==> config.mk <==
export PLATFORM = ihp-sg13g2
export DESIGN_NAME = router_fsm_np
export DESIGN_NICKNAME = d
export VERILOG_FILES = /design/src/rtl/router_pkg.sv /design/src/rtl/router_wait_timer.sv /design/src/rtl/router_fsm_np.sv
export SDC_FILE = /design/constraint.sdc
export NUM_CORES = 1
export LEC_CHECK = 0
export BUFFER_PORTS_ARGS = -buffer_cell sg13g2_buf_1
export CAP_MARGIN = 20
export CELL_PAD_IN_SITES_DETAIL_PLACEMENT = 1
export CELL_PAD_IN_SITES_GLOBAL_PLACEMENT = 2
export CORE_MARGIN = 30
export CORE_UTILIZATION = 37
export CTS_CLUSTER_DIAMETER = 60
export CTS_CLUSTER_SIZE = 7
export DETAILED_ROUTE_END_ITERATION = 7
export GPL_ROUTABILITY_DRIVEN = 1
export PLACE_DENSITY_LB_ADDON = 0.3
export SLEW_MARGIN = 20
export SYNTH_ARGS = -nofsm -noshare
export SYNTH_HDL_FRONTEND = slang
export SYNTH_HIERARCHICAL = 1
export SYNTH_SLANG_ARGS = --single-unit
==> constraint.sdc <==
create_clock -name clock -period 3.3 [get_ports clock]
set_input_delay 0.165 -clock clock [delete_from_list [all_inputs] [get_ports clock]]
set_output_delay 0.165 -clock clock [all_outputs]
set_load 0.005 [all_outputs]
==> src/rtl/router_pkg.sv <==
// Shared state encoding and parameter defaults for the packet router control FSM.
package router_pkg;

    localparam int NUM_PORTS_DEF = 3;
    localparam int ADDR_W_DEF    = 2;
    localparam int WAIT_MAX_DEF  = 255;

    typedef enum logic [3:0] {
        S_DA   = 4'd0,
        S_LFD  = 4'd1,
        S_LD   = 4'd2,
        S_FFS  = 4'd3,
        S_LAF  = 4'd4,
        S_LP   = 4'd5,
        S_CPE  = 4'd6,
        S_WTE  = 4'd7,
        S_DROP = 4'd8
    } state_t;

endpackage

==> src/rtl/router_wait_timer.sv <==
// Counts cycles spent waiting for a destination FIFO to drain; expire fires on the
// enabled cycle that completes WAIT_MAX waiting cycles (WAIT_MAX = 0 never expires).
module router_wait_timer #(
    parameter int WAIT_MAX = 255
) (
    input  logic clock,
    input  logic resetn,
    input  logic clear,
    input  logic enable,
    output logic expire
);

    localparam int CW = (WAIT_MAX > 1) ? $clog2(WAIT_MAX) : 1;
    localparam logic [CW-1:0] LAST = CW'((WAIT_MAX > 0) ? WAIT_MAX - 1 : 0);

    logic [CW-1:0] count;

    assign expire = enable && (WAIT_MAX != 0) && (count == LAST);

    always_ff @(posedge clock or negedge resetn) begin
        if (!resetn)
            count <= '0;
        else if (clear || expire)
            count <= '0;
        else if (enable)
            count <= count + 1'b1;
    end

endmodule

==> src/rtl/router_fsm_np.sv <==
// Router control FSM: decodes the header, sequences FIFO loading around full/parity
// events, waits for a busy destination to drain and drops unroutable packets.
module router_fsm_np
    import router_pkg::*;
#(
    parameter int NUM_PORTS = NUM_PORTS_DEF,
    parameter int ADDR_W    = ADDR_W_DEF,
    parameter int WAIT_MAX  = WAIT_MAX_DEF
) (
    input  logic                 clock,
    input  logic                 resetn,
    input  logic                 pkt_valid,
    input  logic [ADDR_W-1:0]    data_in,
    input  logic                 fifo_full,
    input  logic [NUM_PORTS-1:0] fifo_empty,
    input  logic [NUM_PORTS-1:0] soft_reset,
    input  logic                 parity_done,
    input  logic                 low_packet_valid,
    output logic                 write_enb_reg,
    output logic                 detect_add,
    output logic                 lfd_state,
    output logic                 laf_state,
    output logic                 ld_state,
    output logic                 full_state,
    output logic                 rst_int_reg,
    output logic                 busy,
    output logic                 drop_pkt,
    output logic [ADDR_W-1:0]    dest_addr,
    output logic                 wait_timeout
);

    localparam int NA = 2 ** ADDR_W;

    state_t state, next;
    logic   timeout_d, expire, addr_ok;

    // Widened so any address indexes safely; nonexistent ports read as not-empty / no reset.
    logic [NA-1:0] empty_ext, srst_ext;
    assign empty_ext = NA'(fifo_empty);
    assign srst_ext  = NA'(soft_reset);
    assign addr_ok   = 32'(data_in) < NUM_PORTS;

    router_wait_timer #(.WAIT_MAX(WAIT_MAX)) u_wait (
        .clock  (clock),
        .resetn (resetn),
        .clear  (state != S_WTE),
        .enable ((state == S_WTE) && !empty_ext[dest_addr]),
        .expire (expire)
    );

    always_ff @(posedge clock or negedge resetn) begin
        if (!resetn) begin
            state        <= S_DA;
            dest_addr    <= '0;
            wait_timeout <= 1'b0;
        end else begin
            state        <= next;
            wait_timeout <= timeout_d;
            if (state == S_DA && pkt_valid)
                dest_addr <= data_in;
        end
    end

    always_comb begin
        next      = state;
        timeout_d = 1'b0;
        case (state)
            S_DA:
                if (pkt_valid) begin
                    if (!addr_ok)                 next = S_DROP;
                    else if (empty_ext[data_in])  next = S_LFD;
                    else                          next = S_WTE;
                end
            S_LFD:  next = S_LD;
            S_LD:
                if (fifo_full)       next = S_FFS;
                else if (!pkt_valid) next = S_LP;
            S_FFS:
                if (!fifo_full)      next = S_LAF;
            S_LAF:
                if (parity_done)           next = S_DA;
                else if (low_packet_valid) next = S_LP;
                else                       next = S_LD;
            S_LP:   next = S_CPE;
            S_CPE:  next = fifo_full ? S_FFS : S_DA;
            S_WTE:
                if (empty_ext[dest_addr]) next = S_LFD;
                else if (expire) begin
                    next      = S_DROP;
                    timeout_d = 1'b1;
                end
            S_DROP:
                if (!pkt_valid) next = S_DA;
            default: next = S_DA;
        endcase
        // A soft reset of the active port aborts the packet from any busy state.
        if (state != S_DA && srst_ext[dest_addr]) begin
            next      = S_DA;
            timeout_d = 1'b0;
        end
    end

    assign detect_add    = (state == S_DA);
    assign lfd_state     = (state == S_LFD);
    assign ld_state      = (state == S_LD);
    assign laf_state     = (state == S_LAF);
    assign full_state    = (state == S_FFS);
    assign rst_int_reg   = (state == S_CPE);
    assign drop_pkt      = (state == S_DROP);
    assign write_enb_reg = (state == S_LD) || (state == S_LP) || (state == S_LAF);
    assign busy          = (state != S_DA) && (state != S_LD);

endmodule

; ---- Word level (Yosys, flattened, before mapping)
; Cells that the tools add are included.
[totals]
output_inout_bits = 12
regBits = 15
[classes]
n_mux = 26
n_addsub = 1
reduce_logical = 13
order_cmp = 3
eq_ne = 16
[op_table]
columns = cell, n
row1 = 2-to-1 mux 4 bit, 9
row2 = case mux 4 bit (9 select lines), 1
row3 = equality test 4 x 3 -> 1 bit (second input constant), 4
row4 = 2-to-1 mux 8 bit, 2
row5 = 2-to-1 mux 3 bit, 3
row6 = inequality test 3 x 2 -> 1 bit (second input constant), 3
row7 = adder 8 x 1 -> 8 bit (second input constant), 1
row8 = equality test 4 x 2 -> 1 bit (second input constant), 2
row9 = equality test 8 bit (second input constant), 1
row10 = inequality test 4 x 3 -> 1 bit (second input constant), 2
row11 = 2-to-1 mux 1 bit, 7
row12 = binary-select mux 1 bit (select 2 bit), 3
row13 = < comparator 2 x 3 -> 1 bit (second input constant), 2
row14 = logical AND 1 bit, 5
row15 = AND reduction 5 bit, 1
row16 = equality test 4 x 1 -> 1 bit (second input constant), 1
row17 = equality test 4 bit (second input constant), 1
row18 = zero test 4 bit, 1
row19 = inequality test 4 x 1 -> 1 bit (second input constant), 1
row20 = inequality test 4 x 2 -> 1 bit (second input constant), 1
row21 = nonzero test 4 bit, 1
row22 = logical OR 1 bit, 3
row23 = < comparator 2 bit (second input constant), 1
row24 = 2-to-1 mux 2 bit, 1
row25 = other kinds (2), 2

; ---- Depth between registers and ports, before layout
; Gate-level depths: netlist of run 1.
[depth]
ltp_word = 9
depth_mapped = 9
ltp_nobuf = 8

; ---- Modules after synthesis
; The synthesis of run 1 kept the hierarchy.
[by_module_without_submodules]
columns = module, seq_area_each_um2, n_inst, cells_each, area_each_um2
row1 = router_fsm_np, 342.9, 1, 92, 1211.9
row2 = router_wait_timer, 391.9, 1, 47, 792.9

; ---- Worst setup path before layout of run 1
; Ideal clock, no wire load.
[synth_path]
path_kind = reg-to-reg
start = register state[3]
end = register state[3]
t_arrival_ns = 1.589
stages_incl_launch_ff = 10
setup_time_ns = 0.139
setup_slack_ns = 1.572
cell_sequence = dfrbpq_1 buf_8 nand2b_1 or2_1 nor2_1 nand3_1 nor4_2 nor3_1 or2_2 a221oi_1
[synth_via]
elab_chain_cells = 5
elab_cells_between_ends = 21
cone_classes = eq/ne: 13 / mux: 2 / reduce/logical: 6
[synth_rtl]
columns = item, line_no
row1 = start: declaration, router_fsm_np.sv:34  ; state_t state, next;
row2 = start signal: assignment, router_fsm_np.sv:57  ; state <= next;
row3 = equality test 4 x 3 -> 1 bit, router_fsm_np.sv:47  ; .enable ((state == S_WTE) && !empty_ext[dest_addr]),
row4 = logical AND 1 bit, router_fsm_np.sv:47
row5 = logical AND 1 bit, router_wait_timer.sv:18  ; assign expire = enable && (WAIT_MAX != 0) && (count == LAST);
row6 = net expire, router_fsm_np.sv:35  ; logic timeout_d, expire, addr_ok;
row7 = inequality test 4 x 1 -> 1 bit (no source line), -
row8 = AND reduction 5 bit (no source line), -
; The timed path passes the listed nets, and every way through them passes these cells.
; A chain may end at the register's enable or synchronous reset.

; ---- Final worst setup path of run 1
[layout_path]
start = register dest_addr[0]
end = register state[3]
[layout_via]
elab_chain_cells = 7
elab_cells_between_ends = 17
cone_classes = eq/ne: 5 / mux: 7 / reduce/logical: 5
[layout_rtl]
columns = item, line_no
row1 = start: declaration, router_fsm_np.sv:28  ; output logic [ADDR_W-1:0] dest_addr,
row2 = start signal: assignment, router_fsm_np.sv:60  ; dest_addr <= data_in;
row3 = binary-select mux 1 bit (select 2 bit), router_fsm_np.sv:47
row4 = 2-to-1 mux 1 bit (implied by the code), router_fsm_np.sv:47
row5 = zero test 1 bit, router_fsm_np.sv:47
row6 = logical AND 1 bit, router_fsm_np.sv:47
row7 = logical AND 1 bit, router_wait_timer.sv:18
row8 = net expire, router_fsm_np.sv:35
row9 = inequality test 4 x 1 -> 1 bit (no source line), -
row10 = AND reduction 5 bit (no source line), -
; The timed path passes the listed nets, and every way through them passes these cells. The select of a mux whose other input is x is not followed.

==> results of run 1 <==
flip-flops by register name, summed over array words and instances (netlist names):
name	flops
dest_addr	2
state	4
u_wait/count	8
wait_timeout	1
layer usage:
metal	track usage [%]	share of wire, %
Metal2	8.57	52
Metal3	6.59	47
Metal5	0	0.15
Metal4	0	0.46
per-stage QoR:
stage	instance area, sq um	utilization, %
final	2260	43.1
after global routing	2260	43.1
after CTS	2260	43.1
after detailed placement	2180	41.6
after global placement	2180	41.6
after floorplan	2000	-
kinds of logic (layout without fill, tap and decap cells):
family,count (synthesis),count (layout)
buffers and inverters,14,49
DFF,15,15
and+or+nand+nor,74,74
xor gates and xnor gates,3,3
AOI/OAI and AO/OA,26,26
muxes,7,7
final cells by class:
type / instances / area [sq um] / area share, %
timing repair buffer: 34 / 247 / 10.9
inverter: 9 / 49.0 / 2.17
sequential: 15 / 735 / 32.5
clock buffer: 5 / 72.6 / 3.21
clock inverter: 1 / 5.44 / 0.241
multi-input combinational: 110 / 1150 / 50.9
worst max-delay path, stage by stage, from the launching register on:
cell and delay, ps:
sg13g2_dfrbpq_1 240, sg13g2_mux2_1 190, sg13g2_mux2_1 140, sg13g2_nor2_1 250
sg13g2_nand3_1 280, sg13g2_nor4_2 280, sg13g2_nor3_1 160, sg13g2_or2_2 160
sg13g2_a221oi_1 140
layout by cell type, fill, tap and decap left out, types with 4 or more instances in the layout:
cell	instances
sg13g2_nor2b_1	5
sg13g2_mux2_1	7
sg13g2_nand2_1	11
sg13g2_o21ai_1	5
sg13g2_dfrbpq_1	15
sg13g2_nor2_1	10
sg13g2_nor3_1	12
sg13g2_inv_1	10
sg13g2_nand2b_1	9
sg13g2_nand3_1	4
sg13g2_a21oi_1	11
sg13g2_buf_1	34
sg13g2_buf_4	5
sg13g2_a221oi_1	6
power groups by stage:
stage               sequential (mW)  combinational (mW)  clock (mW)
global placement              0.317               0.296           0
CTS                           0.317               0.300       0.103
floorplan                     0.314               0.211           0
detailed placement            0.319               0.297           0
global route                  0.321               0.332       0.111
finish                        0.316               0.292       0.100
worst min path at each step:
stage                               start         endpoint  slack, ps  cells past startpoint
after detailed placement  u_wait/count[5]  u_wait/count[5]        310                      2
after floorplan                    resetn     dest_addr[0]        260                      0
final                          data_in[0]     dest_addr[0]        220                      2
after global routing           data_in[0]     dest_addr[0]        220                      2
after global placement    u_wait/count[5]  u_wait/count[5]        300                      2
after CTS                      data_in[0]     dest_addr[0]        220                      2
==> flow_summary.rst, run 1 <==
.. list-table::
   :header-rows: 1

   * - Metric
     - Value
   * - Number of design-rule violations left by the first detailed-router iteration
     - 52
   * - Part of the Yosys area used for sequential elements
     - 36.7%
   * - Post-synthesis cell type with the largest combined area
     - sg13g2_dfrbpq_1
   * - Total core area
     - 5240 sq um
   * - Final antenna diode count
     - 0
   * - Area fraction in compound gates after synthesis
     - 13.9%
   * - Arr. time, crit path
     - 2020 ps
   * - Max-fanout violation count
     - 0
   * - XOR/XNOR share of the synthesized area
     - 2.17%
   * - Most frequently used flop master after synthesis
     - sg13g2_dfrbpq_1
   * - Post-layout net count
     - 189
   * - Comb pwr share
     - 41.2%
   * - Endpoint of the worst-slack reg-to-reg timing path
     - state[3]
   * - Placement-stage worst setup slack
     - 1380 ps
   * - Number of global-route vias before repair
     - 1209
   * - Hold Worst Slack
     - 222 ps
   * - Sum of negative setup slack
     - 0 ps
   * - Count of instances resized after the clock tree is built
     - 0
   * - RSZ-0062 raised after global routing
     - false
   * - Worst setup slack for register-to-register paths
     - 1320 ps
   * - Clock latency of the later-clocked register in the worst-skew pair
     - 180 ps
   * - Count of yosys warnings during synthesis
     - 4
   * - Switching Fraction
     - 30.9%
   * - Clock share of power
     - 14.2%
   * - Share of the clock period used by the worst path after layout
     - 60.0%
   * - Count leader, synth
     - sg13g2_dfrbpq_1
   * - GRT Resource Usage Total
     - 3.75%
   * - Vias per Instance
     - 6.29
   * - Die X-Extent
     - 134 um
   * - Height of the chip
     - 134 um
   * - Largest net degree at the start of global routing
     - 9
   * - Overflow left after global routing
     - 0
   * - Average instance area after synthesis
     - 14.4 sq um
   * - IO Count
     - 26
   * - Metal3 routed wirelength
     - 2180 um
   * - Power Dens Cells
     - 313 nW/um^2
   * - Number of CTS-inserted buffers
     - 5
   * - First-pass detailed-route iteration total
     - 4
   * - Static Leak
     - 175 nW
   * - Post-synthesis instance area
     - 2000 sq um
   * - Port Buffers
     - 25
   * - Critical path launch point type
     - flop
   * - Post-CTS repair timing setup buffer count
     - 0
   * - Final-report setup violation count
     - 0
   * - Final cell count without fillers
     - 174
   * - Final weighted congestion in routability-driven placement
     - 0.518
   * - Cell-internal power
     - 0.489 mW
   * - End point of the critical path
     - state[3]
   * - Clk buf depth
     - 2
   * - Dominant combinational cell family by area after synthesis
     - simple AND/OR/NAND/NOR gates
   * - CTS H-tree depth
     - 2
   * - Cell Count Post-Placement
     - 168
   * - DRT Wirelength
     - 4590 um
   * - Detail-routed net length per standard cell
     - 26.4 um
   * - Top cells by area, synth
     - sg13g2_dfrbpq_1 (37%), sg13g2_mux2_1 (6.3%), sg13g2_nor3_1 (5.4%)
   * - Vias post-DR
     - 1095
   * - Tap Count
     - 0
   * - DP Wirelength
     - 3790 um
   * - Final number of hold-violating endpoints
     - 0
   * - Share of synthesized area spent on multiplexers
     - 6.34%
   * - Share of the synthesized area in the top cell type
     - 36.7%
   * - Count of cells along the worst register-to-register path
     - 8
   * - Fin. max-slew vios
     - 0
   * - Max Cap Violations
     - 0
   * - Achievable clock frequency
     - 0.505 GHz
   * - Min Tclk post-route
     - 1980 ps
   * - Length of routed wiring on Metal2
     - 2380 um
   * - Cells after synthesis
     - 139
   * - Cell types with the highest counts after synthesis
     - sg13g2_dfrbpq_1 (15), sg13g2_nor3_1 (12), sg13g2_a21oi_1 (11), sg13g2_nand2_1 (11), sg13g2_nor2_1 (10)
   * - Number of cell rows
     - 19
   * - Initial cell density of the core
     - 38.3%
   * - Die area
     - 17900 sq um
   * - Share of layout cells above drive strength 1
     - 6.32%
   * - Number of antenna violations at the first check in global routing
     - 0
   * - Switching power summed over all nets
     - 0.219 mW
   * - Area overhead of the layout relative to synthesis
     - 12.7%
   * - Count of clock tree sinks
     - 15
   * - Worst Clk Skew
     - 4.71 ps
   * - Number of distinct library cell variants in the gate-level netlist after synthesis
     - 32
   * - Post-synthesis sequential element count
     - 15
   * - Data required time of the worst path
     - 3340 ps
   * - Worst-Margin Slew
     - 411 ps
   * - Synth Net Count
     - 153
   * - Antenna Nets Post-Route
     - 0
   * - Smallest setup slack after layout
     - 1320 ps
   * - Hold Crit Class
     - in2reg
   * - Result of the run
     - finished, final reports clean
   * - First-pass GRT wire length
     - 7420 um
   * - Max rail drop VDD
     - 0.00181 V
   * - Total DRC errors in the routed layout
     - 0
   * - FF-to-FF Start
     - dest_addr[0]
   * - Post-synthesis simple-gate area fraction
     - 34.9%
   * - Total power draw
     - 0.708 mW
   * - Peak fanout along the critical path
     - 7
   * - Clock input transition at the sequential cells of the worst setup and hold paths
     - 30 ps
   * - Critical path start-end classification
     - reg2reg
   * - Hold buffer count at CTS
     - 0
   * - Beginning of the critical path
     - dest_addr[0]
   * - Metal4 WL post-DR
     - 21 um
   * - Clock tree from TritonCTS
     - built
   * - CP endpoint kind
     - flop
   * - Clock root buffer master
     - sg13g2_buf_4
   * - Slew HR
     - 83.6%
   * - Flop pwr share
     - 44.6%
   * - Fillers
     - 398
(Power assumes the default switching activity.)
==> run 2: changes to the inputs <==
--- a/config.mk
+++ b/config.mk
@@ -10,7 +10,7 @@
 export CELL_PAD_IN_SITES_DETAIL_PLACEMENT = 1
 export CELL_PAD_IN_SITES_GLOBAL_PLACEMENT = 2
 export CORE_MARGIN = 30
-export CORE_UTILIZATION = 37
+export CORE_UTILIZATION = 31
 export CTS_CLUSTER_DIAMETER = 60
 export CTS_CLUSTER_SIZE = 7
 export DETAILED_ROUTE_END_ITERATION = 7
==> constraint.sdc (replaced) <==
create_clock -name clock -period 1.8 [get_ports clock]
set_input_delay 0.09 -clock clock [delete_from_list [all_inputs] [get_ports clock]]
set_output_delay 0.09 -clock clock [all_outputs]
set_load 0.005 [all_outputs]
==> flow_summary.rst, run 2 (synthesis results as in run 1) <==
.. list-table::
   :header-rows: 1

   * - Metric
     - Value
   * - Detail-routed net length per standard cell
     - 25.8 um (was 26.4 um)
   * - Arr. time, crit path
     - 1560 ps (was 2020 ps)
   * - Count of clock tree sinks
     - 15 (unchanged)
   * - Vias post-DR
     - 1077 (was 1095)
   * - Total core area
     - 6360 sq um (was 5240 sq um)
   * - Clock tree from TritonCTS
     - built (unchanged)
   * - Antenna Nets Post-Route
     - 0 (unchanged)
   * - Count of instances resized after the clock tree is built
     - 0 (unchanged)
   * - Metal3 usage
     - 5.07% (was 6.59%)
   * - Slew HR
     - 82.5% (was 83.6%)
   * - Min Tclk post-route
     - 1510 ps (was 1980 ps)
   * - Static Leak
     - 242 nW (was 175 nW)
   * - Chain of cells forming the critical path
     - mux2_1 -> mux2_1 -> nor2_1 -> buf_1 -> nand3_1 -> nor3_1 -> a21oi_1 -> a21oi_1 (was mux2_1 -> mux2_1 -> nor2_1 -> nand3_1 -> nor4_2 -> nor3_1 -> or2_2 -> a221oi_1)
   * - Clock root buffer master
     - sg13g2_buf_4 (unchanged)
   * - Most common library cell in the layout ignoring fill and taps
     - sg13g2_buf_1 (unchanged)
   * - Sum of negative setup slack
     - 0 ps (unchanged)
   * - Post-CTS repair timing setup buffer count
     - 0 (unchanged)
   * - Metal3 routed wirelength
     - 2020 um (was 2180 um)
   * - Overflow left after global routing
     - 0 (unchanged)
   * - Clk buf depth
     - 2 (unchanged)
   * - Final number of hold-violating endpoints
     - 0 (unchanged)
   * - Die X-Extent
     - 140 um (was 134 um)
   * - Number of design-rule violations left by the first detailed-router iteration
     - 46 (was 52)
   * - First-pass detailed-route iteration total
     - 4 (unchanged)
   * - Tap Count
     - 0 (unchanged)
   * - DP Wirelength
     - 3760 um (was 3790 um)
   * - Cell-internal power
     - 0.897 mW (was 0.489 mW)
   * - Register with the most flip-flops
     - u_wait/count (unchanged)
   * - Final weighted congestion in routability-driven placement
     - 0.524 (was 0.518)
   * - First-pass GRT wire length
     - 7230 um (was 7420 um)
   * - Clock latency of the later-clocked register in the worst-skew pair
     - 180 ps (about the same)
   * - Post-layout net count
     - 193 (was 189)
   * - Kind of cell adding the most delay to the critical path
     - simple AND/OR/NAND/NOR gates (unchanged)
   * - Most heavily used metal layer in global routing
     - Metal2 (unchanged)
   * - Fillers
     - 497 (was 398)
   * - CP endpoint kind
     - flop (unchanged)
   * - Number of global-route vias before repair
     - 1163 (was 1209)
   * - Port Buffers
     - 25 (unchanged)
   * - Number of buffer and inverter instances along the worst setup path
     - 1 (was 0)
   * - Share of layout cells above drive strength 1
     - 6.18% (was 6.32%)
   * - GRT Resource Usage Total
     - 3.27% (was 3.75%)
   * - DRT Wirelength
     - 4580 um (was 4590 um)
   * - Commonest cells after routing, fill and taps aside
     - sg13g2_buf_1 (38), sg13g2_dfrbpq_1 (15), sg13g2_nor3_1 (12), sg13g2_nand2_1 (11), sg13g2_a21oi_1 (11) (was sg13g2_buf_1 (34), sg13g2_dfrbpq_1 (15), sg13g2_nor3_1 (12), sg13g2_nand2_1 (11), sg13g2_a21oi_1 (11))
   * - Metal4 GRT Util
     - 0% (unchanged)
   * - Length of routed wiring on Metal2
     - 2560 um (was 2380 um)
   * - Biggest registers after layout
     - u_wait/count (8), state (4), dest_addr (2) (unchanged)
   * - CTS H-tree depth
     - 2 (unchanged)
   * - Post-route core utilization
     - 36.0% (was 43.1%)
   * - Max Cap Violations
     - 0 (unchanged)
   * - Worst-Margin Slew
     - 438 ps (was 411 ps)
   * - Clock input transition at the sequential cells of the worst setup and hold paths
     - 40 ps (was 30 ps)
   * - Total DRC errors in the routed layout
     - 0 (unchanged)
   * - Number of CTS-inserted buffers
     - 5 (unchanged)
   * - Number of cell rows
     - 21 (was 19)
   * - Final-report setup violation count
     - 0 (unchanged)
   * - Cell at the slowest stage of the critical path
     - sg13g2_dfrbpq_1 (was sg13g2_nand3_1)
   * - Result of the run
     - finished, final reports clean (unchanged)
   * - Achievable clock frequency
     - 0.664 GHz (was 0.505 GHz)
   * - Comb pwr share
     - 40.0% (was 41.2%)
   * - Switching Fraction
     - 30.8% (was 30.9%)
   * - Data required time of the worst path
     - 1860 ps (was 3340 ps)
   * - Largest net degree at the start of global routing
     - 9 (unchanged)
   * - Fin. max-slew vios
     - 0 (unchanged)
   * - Number of antenna violations at the first check in global routing
     - 0 (unchanged)
   * - Height of the chip
     - 140 um (was 134 um)
   * - Worst Clk Skew
     - 3.85 ps (was 4.71 ps)
   * - Die area
     - 19700 sq um (was 17900 sq um)
   * - Hold buffer count at CTS
     - 0 (unchanged)
   * - IO Count
     - 26 (unchanged)
   * - Max rail drop VDD
     - 0.00439 V (was 0.00181 V)
   * - Switching power summed over all nets
     - 0.399 mW (was 0.219 mW)
   * - Metal4 WL post-DR
     - 8 um (was 21 um)
   * - Max reg flops
     - 8 (unchanged)
   * - Clock share of power
     - 14.1% (was 14.2%)
   * - Power Dens Cells
     - 567 nW/um^2 (was 313 nW/um^2)
   * - Max-fanout violation count
     - 0 (unchanged)
   * - RSZ-0062 raised after global routing
     - false (unchanged)
   * - Area overhead of the layout relative to synthesis
     - 14.1% (was 12.7%)
   * - GR Util Metal2
     - 8.37% (was 8.57%)
   * - Critical path launch point type
     - flop (unchanged)
   * - Final antenna diode count
     - 0 (unchanged)
   * - Share of the clock period used by the worst path after layout
     - 83.7% (was 60.0%)
   * - Flop pwr share
     - 45.9% (was 44.6%)
   * - Stage delay of the slowest cell on the critical path
     - 250 ps (was 280 ps)
   * - Vias per Instance
     - 6.05 (was 6.29)
   * - Hold Crit Class
     - in2reg (unchanged)
   * - Critical path start-end classification
     - reg2reg (unchanged)
   * - Peak fanout along the critical path
     - 6 (was 7)
   * - Initial cell density of the core
     - 31.5% (was 38.3%)
run 2: metal layers:
layer	vias up	share of wire (%)
Metal5	-	0
Metal4	0	0.17
Metal1	582	-
Metal3	4	44
Metal2	491	56
run 2: worst paths after layout:
path / slack, ps / start / end / depth (start not counted)
worst max-delay path: 290 / dest_addr[0] / u_wait/count[3] / 8
worst min-delay path: 150 / data_in[0] / dest_addr[0] / 2
worst max register to register: 290 / dest_addr[0] / u_wait/count[3] / 8
worst min register to register: 320 / u_wait/count[5] / u_wait/count[5] / 2
max in group asynchronous: 1200 / resetn / u_wait/count[1] / 3
min in group asynchronous: 210 / resetn / u_wait/count[5] / 1
run 2: stage by stage:
| step | instance area [sq um] | std cells | hold slack, ps | setup slack [ps] | total power, mW |
|---|---|---|---|---|---|
| after global placement | 2210 | 172 | 305 | 360 | 1.13 |
| after CTS | 2290 | 178 | 142 | 281 | 1.31 |
| after global routing | 2290 | 178 | 146 | 150 | 1.38 |
| final | 2290 | 178 | 145 | 294 | 1.30 |
| after floorplan | 2000 | 139 | 187 | 72.0 | 0.963 |
| after detailed placement | 2210 | 172 | 313 | 306 | 1.13 |
run 2: cell type report:
class / instances / area [sq um] / share of cell area, %
sequential: 15 / 735 / 32.1
inverter: 9 / 49.0 / 2.14
timing repair buffer: 38 / 276 / 12.1
multi-input combinational: 110 / 1150 / 50.3
clock inverter: 1 / 5.44 / 0.238
clock buffer: 5 / 72.6 / 3.17
run 2: power groups by stage:
| stage | Sequential [mW] | Clock (mW) | Combinational (mW) |
|---|---|---|---|
| floorplan | 0.576 | 0 | 0.387 |
| global placement | 0.600 | 0 | 0.527 |
| detailed placement | 0.600 | 0 | 0.528 |
| CTS | 0.596 | 0.186 | 0.530 |
| global route | 0.605 | 0.201 | 0.579 |
| finish | 0.595 | 0.182 | 0.519 |
run 2: worst register-to-register path: cells and delay by family, from the launching register on:
family,cells,stage delay [ps]
simple gates,3,460
mux,2,330
flops,1,250
compound gates,2,170
buf+inv,1,160
==> run 3: changes to the inputs <==
==> constraint.sdc (replaced) <==
create_clock -name clock -period 1.2 [get_ports clock]
set_input_delay 0.06 -clock clock [delete_from_list [all_inputs] [get_ports clock]]
set_output_delay 0.06 -clock clock [all_outputs]
set_load 0.005 [all_outputs]
==> flow_summary.rst, run 3 (synthesis results as in run 1) <==
.. list-table::
   :header-rows: 1

   * - Metric
     - Value
   * - Result of the run
     - finished, violations left (was finished, final reports clean)
   * - Violations in the final reports
     - negative setup slack
   * - Chain of cells forming the critical path
     - mux2_1 -> mux2_1 -> nor2_2 -> nand3_1 -> nor4_2 -> nor3_2 -> buf_1 -> or4_1 -> and3_1 (was mux2_1 -> mux2_1 -> nor2_1 -> buf_1 -> nand3_1 -> nor3_1 -> a21oi_1 -> a21oi_1)
   * - Clock root buffer master
     - sg13g2_buf_4 (unchanged)
   * - First-pass detailed-route iteration total
     - 4 (unchanged)
   * - Hold buffer count at CTS
     - 0 (unchanged)
   * - Total core area
     - 6360 sq um (unchanged)
   * - Number of global-route vias before repair
     - 1265 (was 1163)
   * - Area overhead of the layout relative to synthesis
     - 25.0% (was 14.1%)
   * - Power Dens Cells
     - 833 nW/um^2 (was 567 nW/um^2)
   * - Endpoint of the worst-slack reg-to-reg timing path
     - state[1] (was u_wait/count[3])
   * - Height of the chip
     - 140 um (unchanged)
   * - Critical path start-end classification
     - reg2reg (unchanged)
   * - CTS H-tree depth
     - 2 (unchanged)
   * - FF-to-FF Start
     - dest_addr[0] (unchanged)
   * - Clock input transition at the sequential cells of the worst setup and hold paths
     - 40 ps (about the same)
   * - Beginning of the critical path
     - dest_addr[0] (unchanged)
   * - Most common library cell in the layout ignoring fill and taps
     - sg13g2_buf_1 (unchanged)
   * - Clock tree from TritonCTS
     - built (unchanged)
   * - Count of clock tree sinks
     - 15 (unchanged)
   * - Switching power summed over all nets
     - 0.638 mW (was 0.399 mW)
   * - Max rail drop VDD
     - 0.00713 V (was 0.00439 V)
   * - Peak fanout along the critical path
     - 3 (was 6)
   * - Comb pwr share
     - 47.0% (was 40.0%)
   * - Cell depth of the worst min-delay path
     - 2 (unchanged)
   * - Share of layout cells above drive strength 1
     - 14.1% (was 6.18%)
   * - Final number of hold-violating endpoints
     - 0 (unchanged)
   * - Vias per Instance
     - 5.79 (was 6.05)
   * - Vias post-DR
     - 1147 (was 1077)
   * - Biggest registers after layout
     - u_wait/count (8), state (4), dest_addr (2) (unchanged)
   * - Kind of cell adding the most delay to the critical path
     - simple AND/OR/NAND/NOR gates (unchanged)
   * - Fin. max-slew vios
     - 0 (unchanged)
   * - Flop pwr share
     - 40.2% (was 45.9%)
   * - Overflow left after global routing
     - 0 (unchanged)
   * - Detail-routed net length per standard cell
     - 25.1 um (was 25.8 um)
   * - Clk buf depth
     - 2 (unchanged)
   * - First-pass GRT wire length
     - 7980 um (was 7230 um)
   * - Min Tclk post-route
     - 1340 ps (was 1510 ps)
   * - Number of antenna violations at the first check in global routing
     - 0 (unchanged)
   * - Worst-Margin Slew
     - 239 ps (was 438 ps)
   * - Terminating pin of the worst hold path
     - dest_addr[0] (unchanged)
   * - Worst setup slack for register-to-register paths
     - -140 ps (was 290 ps)
   * - Number of buffer and inverter instances along the worst setup path
     - 1 (unchanged)
   * - Slew HR
     - 90.5% (was 82.5%)
   * - Clock latency of the later-clocked register in the worst-skew pair
     - 180 ps (about the same)
   * - Static Leak
     - 230 nW (was 242 nW)
   * - Final-report setup violation count
     - 10 (was 0)
   * - Final weighted congestion in routability-driven placement
     - 0.513 (was 0.524)
   * - Stage delay of the slowest cell on the critical path
     - 190 ps (was 250 ps)
   * - Clock share of power
     - 12.9% (was 14.1%)
   * - Antenna Nets Post-Route
     - 0 (unchanged)
   * - Hold Crit Class
     - in2reg (unchanged)
   * - Die X-Extent
     - 140 um (unchanged)
   * - Cell-internal power
     - 1.45 mW (was 0.897 mW)
   * - Most common cell type on the critical path
     - sg13g2_mux2_1
   * - Number of CTS-inserted buffers
     - 5 (unchanged)
   * - RSZ-0062 raised after global routing
     - true (was false)
   * - Port Buffers
     - 25 (unchanged)
   * - Share of the clock period used by the worst path after layout
     - 111% (was 83.7%)
   * - Startpoint of the lowest-slack hold path
     - data_in[0] (unchanged)
   * - Cell at the slowest stage of the critical path
     - sg13g2_dfrbpq_2 (was sg13g2_dfrbpq_1)
   * - Max reg flops
     - 8 (unchanged)
   * - Tap Count
     - 0 (unchanged)
   * - Placement-stage worst setup slack
     - -178 ps (was 306 ps)
   * - Data required time of the worst path
     - 1270 ps (was 1860 ps)
   * - GRT Resource Usage Total
     - 3.55% (was 3.27%)
   * - Achievable clock frequency
     - 0.749 GHz (was 0.664 GHz)
   * - Critical path launch point type
     - flop (unchanged)
   * - IO Count
     - 26 (unchanged)
   * - Number of design-rule violations left by the first detailed-router iteration
     - 70 (was 46)
   * - Total DRC errors in the routed layout
     - 0 (unchanged)
   * - Count of cells along the worst register-to-register path
     - 9 (was 8)
   * - Final cell count without fillers
     - 198 (was 178)
   * - Smallest setup slack after layout
     - -135 ps (was 294 ps)
   * - Post-layout net count
     - 213 (was 193)
   * - Final antenna diode count
     - 0 (unchanged)
   * - Commonest cells after routing, fill and taps aside
     - sg13g2_buf_1 (50), sg13g2_dfrbpq_1 (13), sg13g2_a21oi_1 (11) (was sg13g2_buf_1 (38), sg13g2_dfrbpq_1 (15), sg13g2_nor3_1 (12), sg13g2_nand2_1 (11), sg13g2_a21oi_1 (11))
   * - Max-fanout violation count
     - 0 (unchanged)
   * - Register with the most flip-flops
     - u_wait/count (unchanged)
   * - Cell Count Post-Placement
     - 189 (was 172)
   * - DP Wirelength
     - 4170 um (was 3760 um)
   * - Total power draw
     - 2.09 mW (was 1.30 mW)
   * - Arr. time, crit path
     - 1400 ps (was 1560 ps)
   * - Worst Clk Skew
     - 4.93 ps (was 3.85 ps)
   * - Largest net degree at the start of global routing
     - 9 (unchanged)
   * - DRT Wirelength
     - 4970 um (was 4580 um)
   * - CP endpoint kind
     - flop (unchanged)
   * - Max Cap Violations
     - 0 (unchanged)
   * - Initial cell density of the core
     - 31.5% (unchanged)
   * - Die area
     - 19700 sq um (unchanged)
   * - Number of cell rows
     - 21 (unchanged)
   * - Switching Fraction
     - 30.6% (was 30.8%)
-- run 3: layout make-up --
class	instances	area (sq um)
clock buffer	5	72.6
inverter	9	49.0
clock inverter	1	5.44
sequential	15	738
multi-input combinational	110	1180
fill	484	3860
timing repair buffer	58	457
-- run 3: worst max path at each step --
stage | endpoint | depth (start not counted)
5_1_grt | state[1] | 9
6_report | state[1] | 9
2_1_floorplan | state[3] | 9
3_3_place_gp | state[3] | 8
4_1_cts | state[3] | 8
3_5_place_dp | state[3] | 8
-- run 3: routing by layer --
metal,wire [um],global-route usage [%],vias to the layer above
Metal3,2250,5.84,9
Metal1,-,-,621
Metal5,0,0,-
Metal2,2690,8.65,517
Metal4,31,0,0
-- run 3: timing repair --
item                                    4_1_cts  5_1_grt
pin swaps                                     8        4
gates resized for setup                       5        6
setup buffers                                 4        0
endpoints found under the setup margin       16       19
-- run 3: power groups by stage --
stage / registers [mW] / logic [mW] / clock network [mW]
6_report: 0.838 / 0.980 / 0.268
2_1_floorplan: 0.865 / 0.586 / 0
3_5_place_dp: 0.842 / 0.950 / 0
3_3_place_gp: 0.839 / 0.928 / 0
4_1_cts: 0.839 / 0.966 / 0.276
5_1_grt: 0.844 / 1.09 / 0.295
-- run 3: per-stage QoR --
stage                     TNS, ps  util (%)  hold WS [ps]  cell area, sq um
after floorplan             -2310         -           157              2020
after global placement       -452      37.2           294              2370
after detailed placement     -867      37.2           292              2370
after CTS                    -798      39.0           113              2480
after global routing        -1910      39.4           108              2510
final                        -758      39.4           117              2510
-- run 3: worst register-to-register path, delay by kind of cell (launching register included) --
kind          cells  stage delay, ps
buf+inv           1              70
mux               2             280
flops             1             190
simple gates      6             670
